===== src/rtl/mat_operand_loader.sv =====
// ============================================================================
// mat_operand_loader : streams A then B (row-major, 4-bit beats) into two
// frozen flattened operand buses for the 4x4 matrix multiplier.
// Revision 1.0 - initial release
// ============================================================================
`default_nettype none

module mat_operand_loader #(
  parameter int ELEM_W = 4,
  parameter int DIM    = 4
) (
  input  logic                      clk,
  input  logic                      rst_n,
  input  logic                      flush,
  input  logic [ELEM_W-1:0]         in_data,
  input  logic                      in_valid,
  output logic                      in_ready,
  input  logic                      mat_ack,
  output logic                      mat_valid,
  output logic [DIM*DIM*ELEM_W-1:0] a_flat,
  output logic [DIM*DIM*ELEM_W-1:0] b_flat,
  output logic [5:0]                fill_count
);

  localparam int IDX_W = $clog2(DIM*DIM);
  localparam int LSB_W = $clog2(DIM*DIM*ELEM_W);
  localparam logic [IDX_W-1:0] LAST_IDX = IDX_W'(DIM*DIM-1);

  typedef enum logic [1:0] {
    LOAD_A = 2'd0,
    LOAD_B = 2'd1,
    HOLD   = 2'd2
  } state_t;

  state_t           state;
  logic [IDX_W-1:0] idx;
  logic [LSB_W-1:0] elem_lsb;
  logic             accept;

  assign accept   = in_valid && in_ready;
  assign elem_lsb = LSB_W'(idx) * LSB_W'(ELEM_W);

  always_ff @(posedge clk or negedge rst_n) begin
    if (!rst_n) begin
      state      <= LOAD_A;
      idx        <= '0;
      fill_count <= '0;
      in_ready   <= 1'b0;
      mat_valid  <= 1'b0;
      a_flat     <= '0;
      b_flat     <= '0;
    end else if (flush) begin
      // Abort wins over any beat or ack this cycle; operands are left as-is.
      state      <= LOAD_A;
      idx        <= '0;
      fill_count <= '0;
      in_ready   <= 1'b1;
      mat_valid  <= 1'b0;
    end else begin
      unique case (state)
        LOAD_A: begin
          // Also raises in_ready on the first edge out of reset.
          in_ready <= 1'b1;
          if (accept) begin
            a_flat[elem_lsb +: ELEM_W] <= in_data;
            idx        <= idx + IDX_W'(1);
            fill_count <= fill_count + 6'd1;
            if (idx == LAST_IDX) begin
              state <= LOAD_B;
            end
          end
        end
        LOAD_B: begin
          if (accept) begin
            b_flat[elem_lsb +: ELEM_W] <= in_data;
            idx        <= idx + IDX_W'(1);
            fill_count <= fill_count + 6'd1;
            if (idx == LAST_IDX) begin
              state     <= HOLD;
              mat_valid <= 1'b1;
              in_ready  <= 1'b0;
            end
          end
        end
        HOLD: begin
          if (mat_ack) begin
            state      <= LOAD_A;
            idx        <= '0;
            fill_count <= '0;
            mat_valid  <= 1'b0;
            in_ready   <= 1'b1;
          end
        end
        default: begin
          state <= LOAD_A;
        end
      endcase
    end
  end

endmodule

`default_nettype wire


===== config.mk =====
export PLATFORM = ihp-sg13g2
export DESIGN_NAME = mat_operand_loader
export DESIGN_NICKNAME = d
export VERILOG_FILES = /design/src/rtl/mat_operand_loader.sv
export SDC_FILE = /design/constraint.sdc
export NUM_CORES = 1
export LEC_CHECK = 0
export BUFFER_PORTS_ARGS = -buffer_cell sg13g2_buf_2
export CORE_MARGIN = 20
export CORE_UTILIZATION = 25
export CTS_CLUSTER_DIAMETER = 100
export DETAILED_ROUTE_END_ITERATION = 12
export MAX_ROUTING_LAYER = Metal4
export RECOVER_POWER = 100
export SYNTH_ARGS = -nofsm -noshare
export SYNTH_HDL_FRONTEND = slang
export SYNTH_SLANG_ARGS = --single-unit

===== constraint.sdc =====
create_clock -name clk -period 1.82 [get_ports clk]
set_clock_uncertainty 0.15 [all_clocks]
set_input_delay 0.182 -clock clk [delete_from_list [all_inputs] [get_ports clk]]
set_output_delay 0.182 -clock clk [all_outputs]
set_load 0.005 [all_outputs]

===== ihp-sg13g2_excerpts/config.mk =====
# From ihp-sg13g2/config.mk (excerpt)
# The design's config.mk overrides what is set with ?=.
export DONT_USE_CELLS += \
sg13g2_lgcp_1 \
sg13g2_sighold \
sg13g2_slgcp_1 \
sg13g2_dfrbp_2
export IO_PLACER_V ?= Metal2
export IO_PLACER_H ?= Metal3
export CORE_MARGIN ?= 17.5
export PLACE_DENSITY ?= 0.65
export MIN_ROUTING_LAYER    ?= Metal2
export MAX_ROUTING_LAYER    ?= Metal5

===== ihp-sg13g2_excerpts/tech.lef =====
# From ihp-sg13g2/lef/sg13g2_tech.lef (excerpt)
LAYER Metal1
  TYPE ROUTING ;
  DIRECTION HORIZONTAL ;
  PITCH 0.42 ;
  WIDTH 0.16 ;
END Metal1
LAYER Metal2
  TYPE ROUTING ;
  DIRECTION VERTICAL ;
  PITCH 0.48 ;
  WIDTH 0.20 ;
END Metal2
LAYER Metal3
  TYPE ROUTING ;
  DIRECTION HORIZONTAL ;
  PITCH 0.42 ;
  WIDTH 0.20 ;
END Metal3
LAYER Metal4
  TYPE ROUTING ;
  DIRECTION VERTICAL ;
  PITCH 0.48 ;
  WIDTH 0.20 ;
END Metal4
LAYER Metal5
  TYPE ROUTING ;
  DIRECTION HORIZONTAL ;
  PITCH 0.42 ;
  WIDTH 0.20 ;
END Metal5
# From ihp-sg13g2/lef/sg13g2_stdcell.lef (excerpt)
SITE CoreSite
  CLASS CORE ;
  SIZE 0.48 BY 3.78 ;
END CoreSite

===== ihp-sg13g2_excerpts/setRC.tcl =====
# From ihp-sg13g2/setRC.tcl (excerpt)
# Resistance in kohm and capacitance in pF, per um of wire. Final timing uses extracted values instead.
set_layer_rc -layer Metal2 -resistance 2.53519E-03 -capacitance 1.69121E-04
set_layer_rc -layer Metal3 -resistance 1.54329E-03 -capacitance 1.82832E-04
set_layer_rc -layer Metal4 -resistance 6.31424E-04 -capacitance 1.66454E-04
set_layer_rc -layer Metal5 -resistance 6.84051E-04 -capacitance 8.57431E-05
set_wire_rc -signal -resistance 2.07259E-03 -capacitance 1.73072E-04
set_wire_rc -clock -resistance 2.48603E-03 -capacitance 1.44812E-04

===== ihp-sg13g2_excerpts/cells.lib =====
/* An excerpt, not the whole library; the values are those that the flow read. Cells: for some kinds
   of gate, the type with the most instances after synthesis of the first run. It also covers part
   of the worst setup path after synthesis of the first run. Delay tables are given for some arcs of
   that path. Where several tables fit an arc's edges, the slowest sets its delay; tables that set
   no delay on this path are left out. Further tables are examples, with their first few index
   points only. Other cells, attributes and tables are omitted. */
/* ihp-sg13g2/lib/sg13g2_stdcell_typ_1p20V_25C.lib */
library (sg13g2_stdcell_typ_1p20V_25C) {
  delay_model : table_lookup;
  capacitive_load_unit (1,pf);
  leakage_power_unit : "1pW";
  time_unit : "1ns";
  voltage_unit : "1V";
  nom_temperature : 25;
  nom_voltage : 1.2;
  operating_conditions (sg13g2_stdcell_typ_1p20V_25C) {
    process : 1;
    temperature : 25;
    voltage : 1.2;
  }
  lu_table_template (TIMING_DELAY_7x7ds1) {
    variable_1 : input_net_transition;
    variable_2 : total_output_net_capacitance;
  }
  power_lut_template (passive_POWER_7x1ds1) {
    variable_1 : input_transition_time;
  }
  cell (sg13g2_buf_1) {
    area : 7.2576;
    cell_leakage_power : 110.317;
    pin (X) {
      direction : "output";
      function : "A";
    }
    pin (A) {
      direction : "input";
      capacitance : 0.00226339;
      rise_capacitance : 0.00229273;
      fall_capacitance : 0.00223405;
    }
  }
  cell (sg13g2_dfrbpq_1) {
    area : 48.9888;
    cell_leakage_power : 510.516;
    pin (Q) {
      direction : "output";
      function : "IQ";
    }
    pin (CLK) {
      direction : "input";
      capacitance : 0.00276968;
      rise_capacitance : 0.00296935;
      fall_capacitance : 0.00253673;
      internal_power () {
        rise_power (passive_POWER_7x1ds1) {
          index_1 ("0.0186, 0.0966, 0.174");
          values ( \
            "0.0110468, 0.0106605, 0.0106869" \
          );
        }
      }
    }
    pin (D) {
      direction : "input";
      capacitance : 0.00141962;
      rise_capacitance : 0.00140953;
      fall_capacitance : 0.00142972;
    }
    pin (RESET_B) {
      direction : "input";
      capacitance : 0.00508666;
      rise_capacitance : 0.00509659;
      fall_capacitance : 0.00507838;
    }
    ff (IQ,IQN) {
      clear : "RESET_B'";
      clocked_on : "CLK";
      next_state : "D";
    }
  }
  cell (sg13g2_mux2_1) {
    area : 18.144;
    cell_leakage_power : 246.339;
    pin (X) {
      direction : "output";
      function : "(!S*A0)+(S*A1)";
      timing () {
        related_pin : "S";
        timing_sense : negative_unate;
        timing_type : combinational;
        when : "(A0 * !A1)";
        cell_fall (TIMING_DELAY_7x7ds1) {
          index_1 ("0.0186, 0.0966, 0.174, 0.3294, 0.6408, 1.263, 2.5074");
          index_2 ("0.001, 0.0234, 0.039, 0.0648, 0.108, 0.18, 0.3");
          values ( \
            "0.138607, 0.204684, 0.240811, 0.299048, 0.395457, 0.555442, 0.821987", \
            "0.171992, 0.237997, 0.274246, 0.332492, 0.428918, 0.58914, 0.855724", \
            "0.193266, 0.259153, 0.295551, 0.353757, 0.450214, 0.610351, 0.876965", \
            "0.223782, 0.289763, 0.326061, 0.384371, 0.480781, 0.640974, 0.90745", \
            "0.268417, 0.334422, 0.370815, 0.429111, 0.525507, 0.685743, 0.952196", \
            "0.330238, 0.396961, 0.433315, 0.491585, 0.588106, 0.748273, 1.01484", \
            "0.412935, 0.481315, 0.517845, 0.576458, 0.672935, 0.833431, 1.0999" \
          );
        }
      }
    }
    pin (A0) {
      direction : "input";
      capacitance : 0.00278055;
      rise_capacitance : 0.00282301;
      fall_capacitance : 0.00273808;
    }
    pin (A1) {
      direction : "input";
      capacitance : 0.00288461;
      rise_capacitance : 0.0029269;
      fall_capacitance : 0.00284232;
    }
    pin (S) {
      direction : "input";
      capacitance : 0.00505031;
      rise_capacitance : 0.00509659;
      fall_capacitance : 0.00500403;
    }
  }
  cell (sg13g2_nor2_1) {
    area : 7.2576;
    cell_leakage_power : 82.9235;
    pin (Y) {
      direction : "output";
      function : "!(A+B)";
    }
    pin (A) {
      direction : "input";
      capacitance : 0.00304068;
      rise_capacitance : 0.00301218;
      fall_capacitance : 0.00306918;
    }
    pin (B) {
      direction : "input";
      capacitance : 0.00291906;
      rise_capacitance : 0.00299277;
      fall_capacitance : 0.00284534;
    }
  }
  cell (sg13g2_nor4_2) {
    area : 21.7728;
    pin (Y) {
      direction : "output";
      function : "!(A+B+C+D)";
      timing () {
        related_pin : "C";
        timing_sense : negative_unate;
        timing_type : combinational;
        cell_rise (TIMING_DELAY_7x7ds1) {
          index_1 ("0.0186, 0.0966, 0.174, 0.3294, 0.6408, 1.263, 2.5074");
          index_2 ("0.001, 0.0468, 0.078, 0.1296, 0.216, 0.36, 0.6");
          values ( \
            "0.0914896, 0.366506, 0.550948, 0.855455, 1.36546, 2.2153, 3.6316", \
            "0.115165, 0.392629, 0.577629, 0.883228, 1.39341, 2.24354, 3.6603", \
            "0.13108, 0.416917, 0.602156, 0.908036, 1.41844, 2.26848, 3.6865", \
            "0.153907, 0.466131, 0.653109, 0.959166, 1.47017, 2.32141, 3.73868", \
            "0.184139, 0.555214, 0.753106, 1.06475, 1.57717, 2.42881, 3.84633", \
            "0.230443, 0.693614, 0.92144, 1.25852, 1.78741, 2.64101, 4.05772", \
            "0.308915, 0.898428, 1.17894, 1.57503, 2.16212, 3.05847, 4.48963" \
          );
        }
      }
    }
    pin (A) {
      direction : "input";
      capacitance : 0.00575888;
      rise_capacitance : 0.00569235;
      fall_capacitance : 0.0058254;
    }
    pin (B) {
      direction : "input";
      capacitance : 0.00571716;
      rise_capacitance : 0.00569981;
      fall_capacitance : 0.0057345;
    }
    pin (C) {
      direction : "input";
      capacitance : 0.00567206;
      rise_capacitance : 0.00570015;
      fall_capacitance : 0.00564397;
    }
    pin (D) {
      direction : "input";
      capacitance : 0.00553397;
      rise_capacitance : 0.00571868;
      fall_capacitance : 0.00534926;
    }
  }
  cell (sg13g2_o21ai_1) {
    area : 9.072;
    cell_leakage_power : 126.64;
    pin (Y) {
      direction : "output";
      function : "!((A1+A2)*B1)";
    }
    pin (A1) {
      direction : "input";
      capacitance : 0.00337155;
      rise_capacitance : 0.00346418;
      fall_capacitance : 0.00327892;
    }
    pin (A2) {
      direction : "input";
      capacitance : 0.0033406;
      rise_capacitance : 0.00352754;
      fall_capacitance : 0.00315366;
    }
    pin (B1) {
      direction : "input";
      capacitance : 0.00320963;
      rise_capacitance : 0.00329962;
      fall_capacitance : 0.00311964;
    }
  }
}

The excerpt's cells in the synthesized netlist of the first run

Cells by type:

| library cell                  | count | area (µm²) |
|---|---|---|
| dfrbpq_1                      | 142   | 6956.4 |
| mux2_1                        | 128   | 2322.4 |
| buf_1                         | 27    | 196.0 |
| o21ai_1                       | 20    | 181.4 |
| nor2_1                        | 18    | 130.6 |
| nor4_2                        | 5     | 108.9 |
| types not in the excerpt (26) | 94    | 985.2 |
| total                         | 434   | 10881.0 |

Slew, load and delay along the worst setup path after synthesis of the first run

Ideal clock, no wire load.

Path kind: input port to flip-flop
Arrival at the input port: 0.1820 ns

Arcs:

| library cell | pins     | edges        | input transition (ns) | load (pF) | arc delay (ns) | output arrival (ns) |
|---|---|---|---|---|---|---|
| buf_8        | A to X   | fall to fall | 0.0000                | 0.0190    | 0.0605         | 0.2425 |
| or2_1        | B to X   | fall to fall | 0.0221                | 0.0036    | 0.0948         | 0.3373 |
| buf_4        | A to X   | fall to fall | 0.0300                | 0.0313    | 0.0890         | 0.4262 |
| buf_16       | A to X   | fall to fall | 0.0387                | 0.0324    | 0.0783         | 0.5045 |
| nor4_2       | C to Y   | fall to rise | 0.0227                | 0.0206    | 0.2104         | 0.7149 |
| nor2b_2      | B_N to Y | rise to rise | 0.2350                | 0.0204    | 0.2144         | 0.9292 |
| mux2_1       | S to X   | rise to fall | 0.1038                | 0.0014    | 0.1752         | 1.1045 |

Data arrival time: 1.1045 ns
Required time: 1.5477 ns
Setup slack: 0.4432 ns

==> reports/qor.log, run 1 <==
qor: status.outcome complete, but fails checks
qor: status.failed_checks max-fanout violations
qor: power.combPwrFrac 3.4%
qor: critical_path.critical_path.slowest_cell sg13g2_nand4_1
qor: power.power_frac_clock 44.6%
qor: synthesis.mappedNetlistArea 10900 um^2
qor: drt.drtAntennaViolNets 0
qor: critical_path.worstSetupEndpointType flop
qor: sta.timing.setup.tns 0 ps
qor: drt.dr.first_iter.drc_count 167
qor: synthesis.mappedNetlistNets 443
qor: floorplan.die_h 249 um
qor: critical_path.critical_path_class input port to flop
qor: floorplan.start_util 25.6%
qor: sta.worst-slew-pin-transition 447 ps
qor: synthesis.syn-instance-count 434
qor: synthesis.post_synth_and_or_nand_nor_area_fraction 8.74%
qor: layout.num-fill-cells 2745
qor: placement.place.port_buffers 144
qor: power.power.net_switching 0.00135 W
qor: cts.postCtsResizedCells 0
qor: grt.vias_in_the_first_global_route 4328
qor: synthesis.ys_ff_latch 142
qor: critical_path.critPathMaxStageDelay 390 ps
qor: floorplan.core-area 42500 um^2
qor: synthesis.post_synth_xor_area_fraction 0.133%
qor: sta.hold_viol 0
qor: floorplan.floorplan.rows 54
qor: drt.post_drt_wl_per_cell 38.1 um
qor: critical_path.critical_path_arrival 1700 ps
qor: floorplan.tap_cells 0
qor: power.total_leakage_power 1890 nW
qor: drt.drc_errors 0
qor: cts.cts_buffers 49
qor: sta.slew-limit-headroom 82.2%
qor: cts.numClockSinks 142
qor: sta.final_max_slew_viol_count 0
qor: placement.dpl.hpwl 20100 um
qor: synthesis.synth.top_cells.by_area sg13g2_dfrbpq_1, sg13g2_mux2_1, sg13g2_buf_1
qor: cts.clk_pin_slew_worst_paths 30 ps
qor: layout.post_route_cells_drive_above_1_share 9.82%
qor: cts.cts-root-buf sg13g2_buf_8
qor: flow_run.drv_cap 0
qor: drt.route.metal4.wl 171 um
qor: layout.final_cell_count_no_fill 672
qor: grt.grt_overflow 0
qor: critical_path.startpoint_type input port
qor: hold_path.hold_path_class input port to flop
qor: grt.antenna_found_initial 0
qor: drt.route.detailed.vias_per_inst 5.91
qor: layout.final_nets 669
qor: drt.finalWirelength 25600 um
qor: synthesis.synth.lib_cells_used.distinct 32
qor: floorplan.ios 145
qor: drt.metal3_wirelength 12200 um
qor: placement.place_inst 603
qor: power.power.density 618 nW/um^2
qor: power.peak_supply_drop 0.00644 V
qor: sta.max_freq 623 MHz
qor: synthesis.synth_compound_area_share 2.25%
qor: grt.grt_start_max_net_pins 17
qor: power.fin_total_pwr 0.00843 W
qor: sta.period_share 88.3%
qor: synthesis.synth_comb_area_leader multiplexers
qor: layout.multiInputGateArea 3470 um^2
qor: cts.max-clock-path-buffers 3
qor: critical_path.crit_path_max_fanout 7
qor: cts.cts_tree built
qor: critical_path.worst_path_cell_trace dlygate4sd3_1, buf_1, or2_1, nor3_1, nand4_1, mux2_1
qor: sta.unrepaired_setup_endpoints_after_global_routing no
qor: floorplan.floorplan.die.width 249 um
qor: floorplan.die_area 61800 um^2
qor: placement.gp_routability_congestion 0.682
qor: synthesis.yosys.area.top_type sg13g2_dfrbpq_1
qor: layout.antennaDiodeCount 0
qor: layout.seq_area 6960 um^2
qor: critical_path.crit_family simple AND/OR/NAND/NOR gates
qor: cts.cts_max_level 5
qor: grt.grt_first_pass_wirelength 36800 um
qor: drt.wire_length_the_detailed_router_placed_on_metal2 13300 um
qor: layout.layout.cells.most_common_list sg13g2_buf_1, sg13g2_dfrbpq_1, sg13g2_mux2_1
qor: sta.timing.final.setup_violations 0
qor: power.netSwitchingFraction 16.0%
qor: sta.min_period 1610 ps
qor: power.p_int 0.00708 W
qor: grt.grt_use_total 7.70%
qor: sta.drv_fanout 1
qor: synthesis.portion_of_synthesized_cell_area_occupied_by_the_leading_cell_type 63.9%
qor: drt.number_of_search_and_repair_iterations_in_the_first_detailed_routing_pass 4
qor: layout.flow.area_growth_from_synthesis 25.4%
qor: critical_path.cp_num_buf_inv 2
qor: critical_path.r2r_setup_slack 240 ps
qor: layout.final_util 32.1%
qor: critical_path.critical_path_required 1920 ps
qor: synthesis.yosys-mux-area-fraction 21.3%
qor: power.power.share.sequential 52.0%
qor: synthesis.sequential_cell_area_fraction_in_the_yosys_report 63.9%
qor: cts.worst_skew_pair.late_latency 360 ps
qor: drt.routed-via-count 3973
qor: layout.mostFrequentLayoutCell sg13g2_buf_1
qor: synthesis.synth_warnings 1
qor: synthesis.avgSynthCellArea 25.1 um^2
-- area by class of cell --
type	instances	share of cell area, %
repair buffers	212	11.8
multi-input cells	249	25.4
clock inverters	14	0.559
clock buffers	49	11.0
flip-flops and latches	142	51.0
inverters	6	0.239
-- power by group through the flow --
stage	Sequential [W]	Combinational, W	Clock (W)
finish	0.00439	0.000287	0.00376
detailed placement	0.00442	0.000308	0
CTS	0.00439	0.000313	0.00380
floorplan	0.00441	0.000134	0
global route	0.00439	0.000321	0.00396
global placement	0.00442	0.000303	0
-- Yosys cell counts --
library cell     number
sg13g2_buf_2          4
sg13g2_nand3b_1       1
sg13g2_or2_1          2
sg13g2_xnor2_1        1
sg13g2_buf_1         27
sg13g2_nor2b_1       10
sg13g2_nor2_1        18
sg13g2_nor3_1         2
sg13g2_nand2_2        7
sg13g2_o21ai_1       20
sg13g2_buf_8          1
sg13g2_buf_16         1
sg13g2_mux2_1       128
sg13g2_or4_1          1
sg13g2_and3_1         1
sg13g2_nor4_1         1
sg13g2_nand3_1        5
sg13g2_and2_1         7
sg13g2_dfrbpq_1     142
sg13g2_nor2b_2        1
sg13g2_nand2b_1       4
sg13g2_buf_4          4
sg13g2_nor4_2         5
sg13g2_nand2_1       14
sg13g2_nand4_1        6
sg13g2_a21oi_1        4
sg13g2_nor2_2         2
sg13g2_a21o_1         1
sg13g2_and4_1         2
sg13g2_a221oi_1       1
sg13g2_nor3_2         5
sg13g2_inv_1          6
-- through the flow --
step	hold WS, ps	cell area, um^2	worst slack [ps]
after detailed placement	152	12300	249
final	58.6	13600	214
after global placement	149	12300	249
after global routing	64.9	13600	82.1
after floorplan	129	10900	443
after CTS	40.8	14000	230
-- flip-flops by register name, summed over array words and instances, names as in the netlist --
name / cells
b_flat: 64
idx: 4
in_ready: 1
mat_valid: 1
state: 2
fill_count: 6
a_flat: 64
-- logic make-up after synthesis --
| logic type | count (synthesis) |
|---|---|
| buffers and inverters | 43 |
| AO/OA/AOI/OAI | 26 |
| AND/OR/NAND/NOR | 94 |
| flip-flops | 142 |
| multiplexers | 128 |
| XOR/XNOR | 1 |
-- tightest hold or removal path, cell delays in order --
cell	delay (ps)
sg13g2_buf_2	80
sg13g2_nand2_2	80
sg13g2_nor3_2	90
sg13g2_xnor2_1	80
sg13g2_nor2_1	30
-- worst paths after layout --
check | cells past startpoint | end | start
setup / recovery | 6 | a_flat[50]$_DFFE_PN0P_ | flush
hold / removal | 5 | state[0]$_DFFE_PN0P_ | in_valid
setup reg to reg | 4 | b_flat[7]$_DFFE_PN0P_ | idx[0]$_DFFE_PN0P_
hold reg to reg | 2 | fill_count[5]$_DFFE_PN0P_ | fill_count[5]$_DFFE_PN0P_
max in group asynchronous | 4 | b_flat[33]$_DFFE_PN0P_ | rst_n
min in group asynchronous | 2 | a_flat[17]$_DFFE_PN0P_ | rst_n
-- timing repair --
item,4_1_cts,5_1_grt
hold buffers,6,0
endpoints found under the hold margin,12,0
setup endpoints to repair,0,0
setup buffers,0,0
-- layer usage --
metal | up-vias | part of all wire [%] | GRT usage [%]
Metal1 | 2093 | - | -
Metal2 | 1850 | 52 | 13.2
Metal3 | 30 | 47 | 9.43
Metal4 | 0 | 0.67 | 0
Metal5 | - | 0 | -
No activity file was read; power rests on OpenSTA's default activity.
==> inputs of run 2 (changes only) <==
Settings changed: BUFFER_PORTS_ARGS -buffer_cell sg13g2_buf_2 to -buffer_cell sg13g2_buf_4.
==> reports/qor.log, run 2 (same netlist as run 1, synthesis figures left out) <==
qor: sta.period_share 92.0% [+3.7 points]
qor: placement.placedInstanceArea 13000 um^2 [+6.0%]
qor: grt.antenna_found_initial 0 [unchanged]
qor: grt.grt_first_pass_wirelength 37500 um [+1.7%]
qor: sta.max_freq 597 MHz [-4.0%]
qor: critical_path.crit-reg2reg-launch idx[3]$_DFFE_PN0P_
qor: critical_path.cp_num_buf_inv 2 [unchanged]
qor: layout.largest_registers a_flat x64, b_flat x64, fill_count x6
qor: critical_path.crit_path_end b_flat[34]$_DFFE_PN0P_
qor: sta.worst-slew-pin-transition 537 ps [+89.7 ps]
qor: grt.grt_use_total 7.80% [+0.10 points]
qor: drt.drc_errors 0 [unchanged]
qor: critical_path.critical_path_required 1920 ps [about the same]
qor: drt.route.detailed.vias_per_inst 6.07 [+2.6%]
qor: layout.final_nets 665 [-0.60%]
qor: sta.min_period 1670 ps [+67.5 ps]
qor: cts.cts_max_level 5 [unchanged]
qor: drt.finalWirelength 25900 um [+1.2%]
qor: floorplan.die_h 249 um [unchanged]
qor: critical_path.critical_path_depth_in_cells 6 [unchanged]
qor: critical_path.critPathMaxStageDelay 370 ps [-20 ps]
qor: floorplan.die_area 61800 um^2 [unchanged]
qor: placement.place.port_buffers 144 [unchanged]
qor: floorplan.start_util 25.6% [unchanged]
qor: layout.antennaDiodeCount 0 [unchanged]
qor: cts.clk_pin_slew_worst_paths 20 ps [about the same]
qor: critical_path.startpoint_type input port
qor: sta.hold_viol 0 [unchanged]
qor: critical_path.r2r_setup_slack 190 ps [-50 ps]
qor: grt.grt_overflow 0 [unchanged]
qor: critical_path.critical_path_arrival 1770 ps [+70 ps]
qor: layout.mostFrequentLayoutCell sg13g2_dfrbpq_1
qor: cts.worst_skew_pair.late_latency 360 ps [about the same]
qor: power.total_leakage_power 1850 nW [-2.1%]
qor: drt.drtAntennaViolNets 0 [unchanged]
qor: cts.cts_buffers 49 [unchanged]
qor: layout.layout.cell_area.non_filler 14600 um^2 [+6.9%]
qor: critical_path.crit_family simple AND/OR/NAND/NOR gates
qor: sta.timing.setup.tns 0 ps [unchanged]
qor: drt.dr.first_iter.drc_count 183 [+9.6%]
qor: grt.vias_in_the_first_global_route 4506 [+4.1%]
qor: layout.final_cell_count_no_fill 668 [-0.60%]
qor: critical_path.reg2reg_path_depth 6 [+2]
qor: cts.cts_tree built
qor: hold_path.hold_path_class input port to flop
qor: floorplan.floorplan.rows 54 [unchanged]
qor: sta.final_max_slew_viol_count 0 [unchanged]
qor: floorplan.ios 145 [unchanged]
qor: floorplan.core-area 42500 um^2 [unchanged]
qor: sta.drv_fanout 1 [unchanged]
qor: drt.routed-via-count 4052 [+2.0%]
qor: layout.layout.cells.most_common_list sg13g2_dfrbpq_1, sg13g2_mux2_1, sg13g2_dlygate4sd2_1
qor: drt.number_of_search_and_repair_iterations_in_the_first_detailed_routing_pass 4 [unchanged]
qor: placement.place_inst 597 [-1.0%]
qor: flow_run.drv_cap 0 [unchanged]
qor: placement.gp_routability_congestion 0.674 [-1.1%]
qor: floorplan.tap_cells 0 [unchanged]
qor: status.outcome complete, but fails checks
qor: critical_path.critical_path.slowest_cell sg13g2_dlygate4sd3_1
qor: layout.post_route_cells_drive_above_1_share 9.88% [+0.059 points]
qor: sta.unrepaired_setup_endpoints_after_global_routing no
qor: layout.multiInputGateArea 3480 um^2 [+0.42%]
qor: power.peak_supply_drop 0.00564 V [-12%]
qor: floorplan.floorplan.die.width 249 um [unchanged]
qor: power.power.density 581 nW/um^2 [-6.0%]
qor: sta.worst_hold_slack 37.2 ps [-21.4 ps]
qor: layout.flow.area_growth_from_synthesis 34.1%
qor: sta.timing.final.setup_violations 0 [unchanged]
qor: drt.post_drt_wl_per_cell 38.8 um [+1.8%]
qor: placement.dpl.hpwl 20100 um [-0.13%]
qor: critical_path.worstSetupEndpointType flop
qor: critical_path.regToRegEndpoint state[1]$_DFFE_PN0P_
qor: cts.numClockSinks 142 [unchanged]
qor: critical_path.critical_path_class input port to flop
qor: status.failed_checks max-fanout violations
qor: layout.seq_area 6960 um^2 [unchanged]
qor: cts.cts-root-buf sg13g2_buf_8
qor: grt.grt_start_max_net_pins 17 [unchanged]
qor: sta.slew-limit-headroom 78.6% [-3.6 points]
qor: cts.max-clock-path-buffers 3 [unchanged]
qor: critical_path.worst_path_cell_trace dlygate4sd3_1, buf_4, or2_1, nor2_1, and4_1, mux2_1
qor: critical_path.crit_path_max_fanout 8 [+1]
qor: critical_path.crit_start flush
qor: layout.num-fill-cells 2636 [-4.0%]
## run 2: cell count changes in the layout (fill, tap and decap cells not counted), sizes merged
cell / change
buf: -131
dlygate4sd2: +125
dlygate4sd3: +2
## run 2: what timing repair did
| item | in CTS | in global routing |
|---|---|---|
| gates resized for setup | 0 | 0 |
| endpoints found under the setup margin | 0 | 0 |
| setup buffers | 0 | 0 |
| hold endpoints to repair | 20 | 0 |
| hold buffers | 8 | 0 |
## run 2: per-layer routing
metal	wire length (um)	up-vias	track usage, %
Metal5	0	-	-
Metal4	458	0	0.142
Metal3	12200	53	9.43
Metal2	13200	1918	13.3
Metal1	-	2081	-
## run 2: layout make-up
class / instances / share of cell area, %
clock inverter: 14 / 0.522
multi-input combinational: 249 / 23.9
inverter: 6 / 0.224
clock buffer: 49 / 10.3
timing repair buffer: 208 / 17.4
sequential: 142 / 47.7
## run 2: tightest hold or removal path, cell delays in order
cell,delay [ps]
sg13g2_buf_4,60
sg13g2_nand2_2,70
sg13g2_nor3_2,90
sg13g2_xnor2_1,80
sg13g2_nor2_1,30
## run 2: power breakdown
part / switching (W) / internal, W
Clock: 0.00114 / 0.00263
Combinational: 0.000179 / 0.000155
Sequential: 0.0000339 / 0.00434
## run 2: worst min path at each step
stage / start / endpoint / slack [ps] / cells after the start
2_1_floorplan: rst_n / a_flat[0]$_DFFE_PN0P_ / 130 / 0
3_3_place_gp: fill_count[5]$_DFFE_PN0P_ / fill_count[5]$_DFFE_PN0P_ / 150 / 2
3_5_place_dp: mat_valid$_DFFE_PN0P_ / mat_valid$_DFFE_PN0P_ / 160 / 2
4_1_cts: in_valid / fill_count[0]$_DFFE_PN0P_ / 40 / 4
5_1_grt: in_valid / fill_count[0]$_DFFE_PN0P_ / 70 / 4
6_report: in_valid / state[0]$_DFFE_PN0P_ / 40 / 5
## run 2: per-stage QoR
step	power (W)	util [%]	setup slack, ps
final	0.00848	34.3	146
after global routing	0.00873	34.3	39.8
after CTS	0.00855	34.7	150
after detailed placement	0.00477	30.6	167
after global placement	0.00477	30.6	179
after floorplan	0.00454	-	443
==> inputs of run 3 (changes only) <==
Settings changed: ABC_AREA set to 1.
==> reports/qor.log, run 3 <==
qor: placement.place.port_buffers 144 [unchanged]
qor: cts.clk_pin_slew_worst_paths 20 ps [about the same]
qor: floorplan.tap_cells 0 [unchanged]
qor: sta.unrepaired_setup_endpoints_after_global_routing no
qor: power.total_leakage_power 1830 nW [-0.89%]
qor: floorplan.floorplan.die.width 248 um [-0.43%]
qor: drt.finalWirelength 26500 um [+2.3%]
qor: floorplan.ios 145 [unchanged]
qor: sta.period_share 88.7% [-3.3 points]
qor: grt.grt_overflow 0 [unchanged]
qor: sta.slew-limit-headroom 84.7% [+6.1 points]
qor: drt.routed-via-count 4800 [+18%]
qor: drt.drc_errors 0 [unchanged]
qor: critical_path.critical_path_class input port to flop
qor: layout.final_nets 832 [+25%]
qor: synthesis.portion_of_synthesized_cell_area_occupied_by_the_leading_cell_type 64.6% [+0.66 points]
qor: critical_path.crit-reg2reg-launch in_ready$_DFFE_PN0P_
qor: synthesis.mappedNetlistNets 602 [+36%]
qor: sta.min_period 1610 ps [-59.9 ps]
qor: drt.post_drt_wl_per_cell 31.8 um [-18%]
qor: cts.max-clock-path-buffers 3 [unchanged]
qor: sta.hold_viol 0 [unchanged]
qor: sta.final_max_slew_viol_count 0 [unchanged]
qor: synthesis.yosys.area.top_type sg13g2_dfrbpq_1
qor: status.outcome complete, but fails checks
qor: synthesis.ys_ff_latch 142 [unchanged]
qor: layout.flow.area_growth_from_synthesis 33.0%
qor: layout.post_route_cells_drive_above_1_share 8.02% [-1.9 points]
qor: synthesis.synth_warnings 1 [unchanged]
qor: power.peak_supply_drop 0.00644 V [+14%]
qor: drt.dr.first_iter.drc_count 213 [+16%]
qor: sta.timing.setup.tns 0 ps [unchanged]
qor: layout.final_util 33.9% [-0.46 points]
qor: synthesis.synth.top_cells.by_area sg13g2_dfrbpq_1, sg13g2_nand2_1, sg13g2_o21ai_1
qor: status.failed_checks max-fanout violations
qor: hold_path.worst_hold_startpoint in_valid
qor: floorplan.die_h 248 um [-0.43%]
qor: critical_path.critical_path_arrival 1690 ps [-80 ps]
qor: grt.grt_start_max_net_pins 17 [unchanged]
qor: critical_path.regToRegEndpoint a_flat[28]$_DFFE_PN0P_
qor: grt.vias_in_the_first_global_route 5022 [+11%]
qor: synthesis.avgSynthCellArea 18.2 um^2 [-28%]
qor: synthesis.syn-instance-count 593 [+37%]
qor: critical_path.crit_path_max_fanout 8 [unchanged]
qor: synthesis.mappedNetlistArea 10800 um^2 [-1.0%]
qor: sta.worst-slew-pin-transition 384 ps [-152 ps]
qor: hold_path.hold_path_end state[1]$_DFFE_PN0P_
qor: power.power.density 652 nW/um^2 [+12%]
qor: grt.grt_first_pass_wirelength 38700 um [+3.4%]
qor: floorplan.floorplan.rows 54 [unchanged]
qor: sta.timing.final.setup_violations 0 [unchanged]
qor: placement.dpl.hpwl 20500 um [+2.0%]
qor: sta.max_freq 620 MHz [+3.7%]
qor: drt.drtAntennaViolNets 0 [unchanged]
qor: flow_run.drv_cap 0 [unchanged]
qor: cts.post_cts.repair.setup_buffers 0 [unchanged]
qor: critical_path.critical_path_required 1900 ps [-20 ps]
qor: grt.grt_use_total 7.97% [+0.17 points]
qor: grt.antenna_found_initial 0 [unchanged]
qor: hold_path.hold_path_class input port to flop
qor: synthesis.synth.lib_cells_used.distinct 23 [-28%]
qor: cts.numClockSinks 142 [unchanged]
qor: critical_path.worstSetupEndpointType flop
qor: floorplan.core-area 42300 um^2 [-0.46%]
qor: drt.route.detailed.vias_per_inst 5.75 [-5.2%]
qor: synthesis.sequential_cell_area_fraction_in_the_yosys_report 64.6% [+0.66 points]
qor: synthesis.post_synth_most_frequent_cells sg13g2_nand2_1, sg13g2_dfrbpq_1, sg13g2_o21ai_1
qor: drt.number_of_search_and_repair_iterations_in_the_first_detailed_routing_pass 4 [unchanged]
qor: floorplan.die_area 61300 um^2 [-0.85%]
qor: hold_path.whs_path_depth 5 [unchanged]
qor: cts.worst_skew_pair.late_latency 360 ps [about the same]
qor: critical_path.startpoint_type input port
qor: synthesis.synth_ff_type sg13g2_dfrbpq_1
qor: critical_path.reg2reg_path_depth 6 [unchanged]
qor: critical_path.r2r_setup_slack 280 ps [+90 ps]
qor: synthesis.yosys.cell_count.top_type sg13g2_nand2_1
qor: placement.gp_routability_congestion 0.665 [-1.3%]
qor: layout.largest_registers a_flat x64, b_flat x64, fill_count x6
qor: sta.worst_hold_slack 86.7 ps [+49.5 ps]
qor: sta.drv_fanout 1 [unchanged]
qor: cts.cts_max_level 5 [unchanged]
qor: cts.cts_tree built
qor: layout.mostFrequentLayoutCell sg13g2_nand2_1
qor: layout.antennaDiodeCount 0 [unchanged]
qor: cts.cts_buffers 49 [unchanged]
qor: floorplan.start_util 25.4% [-0.14 points]
qor: cts.postCtsResizedCells 0 [unchanged]
qor: cts.cts-root-buf sg13g2_buf_8
qor: layout.layout.cells.most_common_list sg13g2_nand2_1, sg13g2_dfrbpq_1, sg13g2_dlygate4sd2_1
[run 3: how the worst max path moves through the flow]
| stage | slack, ps | start | to | depth (start not counted) |
|---|---|---|---|---|
| finish | 210 | flush | a_flat[28]$_DFFE_PN0P_ | 9 |
| CTS | 220 | flush | b_flat[2]$_DFFE_PN0P_ | 10 |
| floorplan | 680 | state[1]$_DFFE_PN0P_ | b_flat[20]$_DFFE_PN0P_ | 7 |
| global placement | 290 | flush | b_flat[3]$_DFFE_PN0P_ | 9 |
| global route | 60 | flush | b_flat[45]$_DFFE_PN0P_ | 8 |
| detailed placement | 220 | flush | b_flat[2]$_DFFE_PN0P_ | 9 |
[run 3: through the flow]
step / worst slack, ps / cell area [um^2] / power (W) / instances
after CTS: 224 / 14600 / 0.00949 / 835
after floorplan: 683 / 10800 / 0.00515 / 593
final: 206 / 14300 / 0.00935 / 835
after global placement: 291 / 12900 / 0.00570 / 766
after detailed placement: 224 / 12900 / 0.00572 / 766
after global routing: 63.1 / 14300 / 0.00967 / 835
[run 3: kinds of logic after synthesis]
family / synth area share, %
and+or+nand+nor: 19.3
DFF: 64.6
buffers and inverters: 4.35
AOI/OAI and AO/OA: 11.7
xor gates and xnor gates: 0.135
[run 3: final cells by class]
cell class                      instances  area (um^2)
Fill cell                            2714        28000
Sequential cell                       142         6960
Multi-Input combinational cell        401         3240
Timing Repair Buffer                  199         2370
Clock buffer                           49         1500
Inverter                               30          180
Clock inverter                         14         76.2
[run 3: worst max-delay path, stage by stage]
cell,delay (ps)
sg13g2_dlygate4sd3_1,360
sg13g2_buf_1,100
sg13g2_inv_1,60
sg13g2_nand2_1,120
sg13g2_nor3_1,110
sg13g2_buf_1,210
sg13g2_buf_1,180
sg13g2_nand2_1,240
sg13g2_o21ai_1,140
[run 3: timing repair]
action | in CTS | in global routing
endpoints found under the hold margin | 45 | 0
hold buffers | 6 | 0
endpoints found under the setup margin | 0 | 0
[run 3: where the power goes]
group / internal [W] / total, W / switching, W
clock network: 0.00263 / 0.00376 / 0.00113
logic: 0.000368 / 0.000836 / 0.000468
registers: 0.00463 / 0.00475 / 0.000118
total: 0.00763 / 0.00935 / 0.00172
[run 3: metal layers]
layer	global-route usage [%]	wire, um	vias up
Metal1	-	-	2523
Metal2	13.5	13600	2253
Metal3	9.90	12700	24
Metal4	0	149	0
Metal5	-	0	-
